===== config.mk =====
export PLATFORM = asap7
export DESIGN_NAME = instruction_fetch
export DESIGN_NICKNAME = d
export VERILOG_FILES = /design/src/rtl/instruction_fetch.sv
export SDC_FILE = /design/constraint.sdc
export NUM_CORES = 1
export LEC_CHECK = 0
export BUFFER_PORTS_ARGS = -buffer_cell BUFx2_ASAP7_75t_R
export CAP_MARGIN = 20
export CORE_ASPECT_RATIO = 2
export CORE_UTILIZATION = 45
export CORNER = BC
export CTS_CLUSTER_DIAMETER = 20
export DETAILED_ROUTE_END_ITERATION = 8
export PLACE_DENSITY = 0.77
export SYNTH_ARGS = -nofsm -noshare
export SYNTH_HDL_FRONTEND = slang
export SYNTH_SLANG_ARGS = --single-unit
export TNS_END_PERCENT = 30

===== constraint.sdc =====
# times in ps, capacitances in fF
create_clock -name clock -period 600 [get_ports clock]
set_input_delay 90 -clock clock [delete_from_list [all_inputs] [get_ports clock]]
set_output_delay 90 -clock clock [all_outputs]
set_load 0.5 [all_outputs]

===== src/rtl/instruction_fetch.sv =====
// PC + fetch stage feeding controlpath; a new word is valid one edge after the address is issued (1 instr / 2 cycles).
// No backpressure port: halt freezes the held word, and jump/increment are only honoured while a word is held.
module instruction_fetch #(
    parameter int          ADDR_WIDTH = 8,
    parameter logic [15:0] RESET_PC   = 16'h0000
) (
    input  logic                  clock,
    input  logic                  resetn,
    input  logic                  program_counter_increment,
    input  logic                  jump_enable,
    input  logic [15:0]           jump_target,
    input  logic                  halt,
    output logic [ADDR_WIDTH-1:0] mem_address,
    input  logic [15:0]           mem_data,
    output logic [15:0]           current_instruction,
    output logic                  instruction_valid,
    output logic [15:0]           program_counter
);

    typedef enum logic [1:0] {
        START = 2'd0,
        FETCH = 2'd1,
        READY = 2'd2
    } state_t;

    state_t      state_q;
    logic [15:0] pc_q;
    logic [15:0] pc_d;
    logic [15:0] instr_q;
    logic        valid_q;
    logic        redirect;

    // Jump beats increment when both are requested in the same cycle.
    always_comb begin
        pc_d     = jump_enable ? jump_target : pc_q + 16'd1;
        redirect = (state_q == READY) && !halt
                   && (jump_enable || program_counter_increment);
    end

    always_ff @(posedge clock or negedge resetn) begin
        if (!resetn) begin
            state_q <= START;
            pc_q    <= RESET_PC;
            instr_q <= 16'h0000;
            valid_q <= 1'b0;
        end else begin
            case (state_q)
                START: begin
                    state_q <= FETCH;
                end
                FETCH: begin
                    instr_q <= mem_data;
                    valid_q <= 1'b1;
                    state_q <= READY;
                end
                READY: begin
                    if (redirect) begin
                        pc_q    <= pc_d;
                        instr_q <= 16'h0000;
                        valid_q <= 1'b0;
                        state_q <= FETCH;
                    end
                end
                default: begin
                    state_q <= START;
                    instr_q <= 16'h0000;
                    valid_q <= 1'b0;
                end
            endcase
        end
    end

    assign mem_address         = pc_q[ADDR_WIDTH-1:0];
    assign program_counter     = pc_q;
    assign current_instruction = instr_q;
    assign instruction_valid   = valid_q;

endmodule


* Word-level counts from Yosys, hierarchy flattened
Index checks and enable logic that the tools add are counted.
Widths: inputs -> output; s select.
** Storage, ports and cells
- Input port bits :: 37
- Bits in registers :: 35
** Operators by class
- Reduce and logical (&&, ||, !) cells :: 7
- $add $sub $neg :: 1
- Equality and inequality tests :: 3
- Bitwise gates (word level) :: 1
- Muxes and demuxes :: 7
** Operators with widths (count)
- $pmux 16 s3 :: 1
- $mux 16 :: 2
- $add 16x1->16 const B :: 1
- $pmux 2 s3 :: 1
- $reduce_and 2->1 :: 2
- $pmux 1 s3 :: 1
- $eq 2x1->1 const B :: 1
- $eq 2x2->1 const B :: 1
- $logic_and 1x1->1 :: 2
- $logic_not 2->1 :: 1
- $mux 2 :: 1
- $ne 2x2->1 const B :: 1
- $logic_not 1->1 :: 1
- $logic_or 1x1->1 :: 1
- $mux 1 :: 1
- $not 1->1 :: 1

* Depth between registers and ports, before layout
Gate-level depths: netlist (run 1).
- Depth in word-level cells :: 5
- Depth in mapped cells :: 6
- Gate-level depth less buffers :: 4

* Worst setup path after synthesis (run 1)
No wires, ideal clock.
- Path type :: input to register
- Start point :: in jump_enable
- End point :: reg pc_q[14], in the netlist program_counter[14]
- Slack :: 370.8 ps
- Required time :: 585.1 ps
- Data arrival time :: 214.3 ps
- Stages :: 6
- Cell sequence :: BUFx2 -> NOR2x1 -> OR4x2 -> BUFx2 -> NAND2x1 -> AND4x1
** On the way
- Cells in the longest elaborated chain, start to end :: 3
- Elaborated cells on any way between the ends :: 4
- Classes of those cells :: mux: 1; reduce/logical: 3
** RTL lines
- start, declared :: RTL line 10 : input logic jump_enable,
- $logic_or 1x1->1 :: RTL line 37 : && (jump_enable || program_counter_increment);
- $logic_and 1x1->1 :: RTL line 37
- $reduce_and 2->1 (no source line)
- end signal, assigned :: RTL line 58 : pc_q <= pc_d;
- end, declared :: RTL line 27 : logic [15:0] pc_q;
Several ways; a longest one is shown, not always the timed one.
A chain may end at the register's enable or synchronous reset.

* Worst setup path after layout (run 1)
- Start point :: in jump_enable
- End point :: reg pc_q[15], in the netlist program_counter[15]
The elaborated chain is that of the path after synthesis.

==> results of run 1 <==
-- logic make-up after synthesis --
logic type	Yosys count	share of synthesized area (%)
compound gates	68	26.4
simple gates	41	14.0
flops	35	46.8
buf+inv	65	12.7
other cells	1	0.154
-- where the power goes --
| group | internal, mW | switching, mW |
|---|---|---|
| clock network | 0.0394 | 0.0308 |
| logic | 0.0980 | 0.0832 |
| registers | 0.137 | 0.0385 |
-- state kept, by name, summed over array words and instances (netlist names) --
signal	flops
instruction_valid	1
current_instruction	16
program_counter	16
state_q	2
-- per-stage QoR --
| stage | setup slack (ps) | power, mW | area [um2] | cells | util, % |
|---|---|---|---|---|---|
| after floorplan | 371 | 0.306 | 29.8 | 244 | - |
| after detailed placement | 316 | 0.360 | 36.1 | 380 | 58.6 |
| after global placement | 319 | 0.358 | 36.1 | 380 | 58.6 |
| after global routing | 351 | 0.445 | 37.1 | 388 | 60.2 |
| final | 357 | 0.427 | 37.1 | 388 | 60.2 |
| after CTS | 361 | 0.430 | 37.1 | 388 | 60.2 |
-- worst max-delay path, stage by stage --
cell,delay (ps)
BUFx2,27
INVx1,69
OR5x1,46
OA21x2,14
OA211x2,26
-- cell type report --
class,instances,share of cell area [%]
Clock buffer,7,2.48
Tie cell,35,4.13
Multi-Input combinational cell,109,30.9
Timing Repair Buffer,77,15.1
Sequential cell,35,35.8
Inverter,42,4.95
Clock inverter,1,0.197
Tap cell,82,6.45
-- Yosys cell counts, drive strengths merged --
cell	number	share of area (%)
AO22	10	4.6
AOI21	2	0.82
AND4	1	0.36
OR3	7	2.2
AO21	20	6.2
OR2	3	0.93
AND2	4	1.2
AO32	18	7.4
NOR3	1	0.57
DFFASRHQN	35	47
AND3	1	0.31
OAI22	4	2.1
OR4	8	3.0
BUF	23	6.2
OA211	2	0.82
OAI21	3	1.2
NAND2	6	1.9
OR5	5	2.1
INV	42	6.5
TIEHI	1	0.15
OA21	9	3.2
NOR2	5	1.5
-- worst max-delay path by stage --
stage                startpoint                   to  slack (ps)  cells after the start
floorplan           jump_enable  program_counter[14]         371                      6
finish              jump_enable  program_counter[15]         357                      5
global route         state_q[0]  program_counter[15]         351                      4
detailed placement  jump_enable  program_counter[15]         316                      5
CTS                  state_q[0]  program_counter[15]         361                      4
global placement    jump_enable  program_counter[15]         319                      5
-- layer usage --
| layer | up-vias | GRT usage, % | wire [um] | share of wire [%] |
|---|---|---|---|---|
| M7 | - | 0 | 0 | 0 |
| M6 | 0 | 0 | 0 | 0 |
| M5 | 0 | 4.06 | 46 | 7.3 |
| M4 | 62 | 2.78 | 50 | 7.9 |
| M3 | 151 | 17.2 | 343 | 54 |
| M2 | 1232 | 14.0 | 189 | 30 |
| M1 | 880 | - | - | - |
==> run_results.csv, run 1 <==
group,metric,value,unit
critical_path,r2r-start,"state_q[0]",
clock_tree,postCtsSetupBuffers,0,
sta,min_period,243,ps
synthesis,syn-cell-area,28.4,um2
hold_path,min_delay_path_depth,2,
critical_path,cp.arrival,280,ps
clock_tree,cts_hold_buf,0,
critical_path,crit_type,"input port to register",
drt,remaining_drc_errors,0,
critical_path,end_kind,"register",
drt,ant_nets,0,
synthesis,netlist-cell-type-count,25,
global_routing,grt_pass1_vias,2232,
critical_path,r2r_cells,4,
clock_tree,cts_num_sinks,35,
clock_tree,cts_root_buf,"BUFx4",
sta,rsz0062_at_grt,"false",
sta,tns,0,ps
drt,drt-total-wl,630,um
global_routing,grt.overflow.total,0,
sta,whs,47.9,ps
critical_path,regToRegSetupSlack,360,ps
flow_run,cap_violations,0,
synthesis,ys_ff_latch,35,
clock_tree,clk_path_buf_depth,2,
critical_path,crit_fanout,26,
floorplan,pin_count,78,
status,status,"finished, final reports clean",
drt,first_pass_iters,2,
floorplan,rows,41,
synthesis,syn-instance-count,210,
clock_tree,clk_latency,42,ps
sta,fin_skew,2.28,ps
placed_design,gp_congestion,0.488,
sta,period_share,40.5,%
sta,final_hold_viol_count,0,
floorplan,core_area,61.6,um2
synthesis,seq_area_frac_synth,46.8,%
layout,ff_latch_area,13.3,um2
sta,finalSetupViolCount,0,
placed_design,port_buffers,77,
global_routing,gr-usage-all-layers,7.81,%
layout,final.fill_count,394,
clock_tree,post_cts_resized,0,
synthesis,yosysWarnings,1,
critical_path,worstSetupStartpointType,"input port",
hold_path,hold_end,"instruction_valid",
power_and_ir_drop,p_per_area,11500,nW/um2
drt,vias,2325,
power_and_ir_drop,leakagePower,15.3,nW
layout,num_antenna_cells,0,
sta,fmax,4.11,GHz
power_and_ir_drop,peakVddDrop,5870,uV
hold_path,worstHoldStart,"instruction_valid",
synthesis,avgSynthCellArea,0.135,um2
sta,slew_headroom,52.4,%
layout,layout-drive-gt1-share,34.3,%
drt,vias_per_cell,5.99,
layout,final_common_cell,"BUFx2",
layout,syn2layout_area_growth,30.7,%
floorplan,start_util,46.1,%
critical_path,crit_required,637,ps
layout,mostFrequentLayoutCells,"BUFx2, INVx1, DFFASRHQNx1, TIEHIx1, AO21x1",
layout,multi_input_area,11.4,um2
hold_path,hold_path.class,"register to register",
floorplan,die_area,101,um2
floorplan,die_w,7.61,um
layout,fin_nets,342,
drt,drt_iter0_markers,60,
drt,wire_per_inst,1.62,um
sta,tightest_slew,152,ps
clock_tree,cts_tree,"done",
floorplan,chipHeight,13.2,um
global_routing,grt_max_degree,36,
critical_path,r2r_end,"program_counter[15]",
clock_tree,h-tree-depth,2,
clock_tree,numCtsBuffers,5,
global_routing,grt_pass1_wl,1.02,mm
clock_tree,path_clk_slew,16,ps
sta,maxSlewViolCount,0,
placed_design,dpl.hpwl,478,um
Power figures use the tool's default switching activity.
==> inputs of run 2 (changes only) <==
Settings changed: PLACE_DENSITY 0.77 to 0.8.
Clock period 600 ps to 201 ps, I/O delays scaled along.
==> run 2 against run 1 <==
Die area stayed put; via count is 6.4% higher; sequential power grew to 2.8 times the previous value; sequential cell count stayed put; largest power group unchanged; non-clock buffer count is 28 higher; critical path depth stayed put; clock power grew to 3.5 times the previous value; combinational power grew to 3.4 times the previous value; critical path type is now register to register; design area is 6.7% higher; cell count is 7.2% higher.
==> run_results.csv, run 2 (synthesized netlist as in run 1, its figures left out) <==
group,metric,value,unit
status,status,"finished, final reports clean",
sta,maxSlewViolCount,0,
clock_tree,cts_hold_buf,15,
floorplan,pin_count,78,
critical_path,critPathMaxStageDelay,47,ps
global_routing,grt_pass1_vias,2460,
critical_path,regToRegSetupSlack,16,ps
clock_tree,postCtsSetupBuffers,0,
floorplan,rows,41,
critical_path,worstSetupStartpointType,"register",
clock_tree,path_clk_slew,16,ps
clock_tree,cts_num_sinks,35,
critical_path,crit_required,229,ps
clock_tree,cts_tree,"done",
drt,wire_per_inst,1.61,um
placed_design,dpl.hpwl,514,um
layout,layout-drive-gt1-share,39.8,%
sta,finalSetupViolCount,0,
drt,ant_nets,0,
sta,period_share,92.0,%
drt,first_pass_iters,4,
clock_tree,cts_root_buf,"BUFx4",
placed_design,gp_congestion,0.522,
global_routing,grt_pass1_wl,1.10,mm
power_and_ir_drop,p_per_area,34500,nW/um2
sta,fin_skew,2.04,ps
critical_path,r2r_cells,5,
placed_design,port_buffers,77,
drt,remaining_drc_errors,0,
critical_path,crit_type,"register to register",
sta,setup_slack,16.0,ps
critical_path,crit_fanout,5,
clock_tree,h-tree-depth,2,
drt,drt_iter0_markers,65,
clock_tree,clk_path_buf_depth,2,
floorplan,start_util,46.1,%
layout,fin_nets,370,
power_and_ir_drop,leakagePower,17.5,nW
floorplan,die_w,7.61,um
critical_path,cp_cell_sequence,"OR4x1 > OR4x2 > BUFx3 > OAI21x1 > AND4x1",
critical_path,end_kind,"register",
layout,final_common_cell,"BUFx2",
drt,vias,2473,
clock_tree,post_cts_resized,0,
critical_path,crit_slowest_cell,"DFFASRHQNx1",
layout,finalNonFillerCells,416,
sta,fmax,5.41,GHz
critical_path,r2r_end,"program_counter[14]",
sta,tightest_slew,124,ps
sta,slew_headroom,61.3,%
hold_path,hold_path.class,"input port to async pin",
placed_design,place_inst,392,
floorplan,core_area,61.6,um2
global_routing,gr-usage-all-layers,8.32,%
sta,min_period,185,ps
critical_path,cp.arrival,213,ps
drt,vias_per_cell,5.94,
critical_path,r2r-start,"program_counter[5]",
floorplan,chipHeight,13.2,um
layout,mostFrequentLayoutCells,"BUFx2, INVx1, DFFASRHQNx1, TIEHIx1, AO21x1",
floorplan,die_area,101,um2
placed_design,pre_cts_ws,18.9,ps
sta,final_hold_viol_count,0,
sta,rsz0062_at_grt,"false",
global_routing,grt_max_degree,36,
flow_run,cap_violations,0,
sta,tns,0,ps
power_and_ir_drop,peakVddDrop,16000,uV
drt,drt-total-wl,671,um
clock_tree,clk_latency,41,ps
critical_path,crit_start,"program_counter[5]",
layout,syn2layout_area_growth,39.5,%
layout,num_antenna_cells,0,
global_routing,grt.overflow.total,0,
clock_tree,numCtsBuffers,5,
## run 2: routing by layer
metal  GRT usage [%]  up-vias  share of wire [%]  routed length (um)
M1                 -      936                  -                   -
M4              3.02       52                 10                  69
M2              14.4     1302                 27                 180
M5              3.67        0                6.6                  44
M6                 0        0                  0                   0
M3              19.2      183                 56                 377
M7                 0        -                  0                   0
## run 2: worst max-delay path by stage
stage / end
floorplan: program_counter[15]
global placement: program_counter[14]
detailed placement: program_counter[14]
CTS: program_counter[14]
global route: program_counter[15]
finish: program_counter[14]
## run 2: where the power goes
part | switching, mW | internal, mW | total (mW)
logic | 0.292 | 0.328 | 0.620
registers | 0.0854 | 0.409 | 0.494
clock network | 0.0897 | 0.159 | 0.249
## run 2: area by class of cell
class                           instances  area [um2]
Fill cell                             359        22.0
Sequential cell                        35        13.3
Multi-Input combinational cell        109        11.4
Timing Repair Buffer                  105        7.89
Tap cell                               82        2.39
Inverter                               42        1.84
Tie cell                               35        1.53
Clock buffer                            8        1.21
## run 2: worst max-delay path, delay by kind of cell, from the launching register on
kind | cells | cell delay (ps)
AOI/OAI and AO/OA | 1 | 9
buffers and inverters | 1 | 18
DFF | 1 | 47
and+or+nand+nor | 3 | 97
## run 2: metrics by stage
stage	total power, mW	hold slack, ps	area (um2)	util, %
after floorplan	0.913	13.2	29.8	-
after global placement	1.11	43.9	37.2	60.4
after detailed placement	1.12	44.1	37.2	60.4
after CTS	1.37	0.000219	39.5	64.1
after global routing	1.41	8.96	39.6	64.3
final	1.36	6.23	39.6	64.3
==> inputs of run 3 (changes only) <==
--- a/config.mk
+++ b/config.mk
@@ -13,5 +13,5 @@
 export CTS_CLUSTER_DIAMETER = 20
 export DETAILED_ROUTE_END_ITERATION = 8
-export PLACE_DENSITY = 0.8
+export PLACE_DENSITY = 0.75
 export SYNTH_ARGS = -nofsm -noshare
 export SYNTH_HDL_FRONTEND = slang
==> constraint.sdc (replaced) <==
# times in ps, capacitances in fF
create_clock -name clock -period 201 [get_ports clock]
set_input_delay 30.15 -clock clock [delete_from_list [all_inputs] [get_ports clock]]
set_output_delay 30.15 -clock clock [all_outputs]
set_load 2 [all_outputs]
==> run 3 against run 2 <==
Maximum frequency down 0.58%; first-iteration DRC count decreased by 46%; power increased by 1.4%; die area unchanged; critical path type unchanged; largest power group unchanged; highest routed layer unchanged.
==> run_results.csv, run 3 (synthesized netlist as in run 1, its figures left out) <==
group,metric,value,unit
floorplan,pin_count,78,
layout,layout-drive-gt1-share,39.6,%
sta,fmax,5.38,GHz
power_and_ir_drop,p_per_area,35200,nW/um2
critical_path,crit_required,229,ps
drt,vias,2410,
floorplan,rows,41,
sta,slew_headroom,64.8,%
clock_tree,path_clk_slew,19,ps
critical_path,end_kind,"register",
clock_tree,cts_root_buf,"BUFx4",
layout,final_common_cell,"BUFx2",
critical_path,cp_cell_sequence,"OR4x1 > OR4x2 > BUFx3 > OAI21x1 > AND4x1",
sta,rsz0062_at_grt,"false",
floorplan,start_util,46.1,%
layout,final.fill_count,361,
sta,tightest_slew,113,ps
layout,syn2layout_area_growth,38.4,%
critical_path,cp.arrival,214,ps
power_and_ir_drop,leakagePower,17.2,nW
global_routing,grt_max_degree,36,
sta,finalSetupViolCount,0,
floorplan,core_area,61.6,um2
layout,mostFrequentLayoutCells,"BUFx2, INVx1, DFFASRHQNx1, TIEHIx1, AO21x1",
drt,wl_m2,198,um
drt,route.m3.wl,361,um
floorplan,chipHeight,13.2,um
drt,vias_per_cell,5.81,
flow_run,cap_violations,0,
drt,m4RoutedLength,54,um
floorplan,die_w,7.61,um
clock_tree,clk_path_buf_depth,2,
clock_tree,cts_num_sinks,35,
hold_path,hold_path.class,"input port to async pin",
global_routing,grt.overflow.total,0,
sta,tns,0,ps
sta,final_hold_viol_count,0,
clock_tree,numCtsBuffers,5,
clock_tree,post_cts_resized,0,
clock_tree,cts_tree,"done",
critical_path,worstSetupStartpointType,"register",
clock_tree,clk_latency,43,ps
critical_path,crit_fanout,6,
layout,ff_latch_area,13.3,um2
placed_design,port_buffers,77,
drt,drt-total-wl,660,um
placed_design,dpl.hpwl,508,um
power_and_ir_drop,peakVddDrop,13100,uV
global_routing,grt_pass1_vias,2440,
status,status,"finished, final reports clean",
sta,period_share,92.6,%
global_routing,gr-usage-all-layers,8.31,%
layout,fin_nets,369,
sta,maxSlewViolCount,0,
drt,wire_per_inst,1.59,um
drt,remaining_drc_errors,0,
drt,ant_nets,0,
placed_design,gp_congestion,0.509,
sta,fin_skew,3.20,ps
drt,drt_iter0_markers,35,
layout,multi_input_area,11.4,um2
critical_path,crit_type,"register to register",
floorplan,die_area,101,um2
critical_path,crit_slowest_cell,"DFFASRHQNx1",
clock_tree,postCtsSetupBuffers,0,
global_routing,grt_pass1_wl,1.08,mm
drt,first_pass_iters,3,
sta,whs,4.23,ps
clock_tree,cts_hold_buf,16,
critical_path,critPathMaxStageDelay,56,ps
layout,num_antenna_cells,0,
clock_tree,h-tree-depth,2,
sta,min_period,186,ps
run 3: changes by cell type in the layout (fill, tap and decap cells not counted), sizes merged:
cell | previous run | this run
BUF | 113 | 110
INV | 42 | 44
run 3: stage by stage:
stage / instance area (um2) / total power, mW / util, % / cells / setup WS [ps]
finish: 39.2 / 1.38 / 63.7 / 415 / 15.0
global route: 39.2 / 1.44 / 63.7 / 415 / 12.5
CTS: 39.2 / 1.39 / 63.7 / 415 / 17.7
detailed placement: 37.2 / 1.19 / 60.4 / 391 / 20.6
global placement: 37.2 / 1.18 / 60.4 / 391 / 22.2
floorplan: 29.8 / 0.989 / - / 244 / 3.60
run 3: where the power goes:
| part | internal, mW | switching [mW] | leakage [nW] | total (mW) |
|---|---|---|---|---|
| combinational | 0.326 | 0.363 | 12.5 | 0.689 |
| clock | 0.0997 | 0.0984 | 0.739 | 0.198 |
| sequential | 0.408 | 0.0873 | 3.93 | 0.495 |
run 3: worst paths after layout:
check	cells after the start	start	slack (ps)	end
worst max-delay path	5	program_counter[7]	15	program_counter[14]
worst min-delay path	1	resetn	4	current_instruction[2]
worst max register to register	5	program_counter[7]	15	program_counter[14]
worst min register to register	2	current_instruction[11]	49	current_instruction[11]
max in group asynchronous	1	resetn	171	program_counter[13]
min in group clock	4	jump_target[12]	9	program_counter[12]
run 3: area by class of cell:
class / instances / share of cell area [%]
Tie cell: 35 / 3.90
Multi-Input combinational cell: 109 / 29.2
Timing Repair Buffer: 104 / 20.0
Clock buffer: 6 / 1.89
Tap cell: 82 / 6.09
Clock inverter: 2 / 0.446
Sequential cell: 35 / 33.8
Inverter: 42 / 4.68
run 3: routing by layer:
layer  track usage, %  part of all wire [%]
M3               18.5                    55
M2               14.9                    30
M7                  0                     0
M4               2.86                   8.2
M6                  0                     0
M5               4.22                   7.0
run 3: critical path, delay by kind of cell (launching register included):
| family | cells | cell delay [ps] |
|---|---|---|
| AO/OA/AOI/OAI | 1 | 9 |
| buffers and inverters | 1 | 18 |
| AND/OR/NAND/NOR | 3 | 87 |
| flip-flops | 1 | 56 |
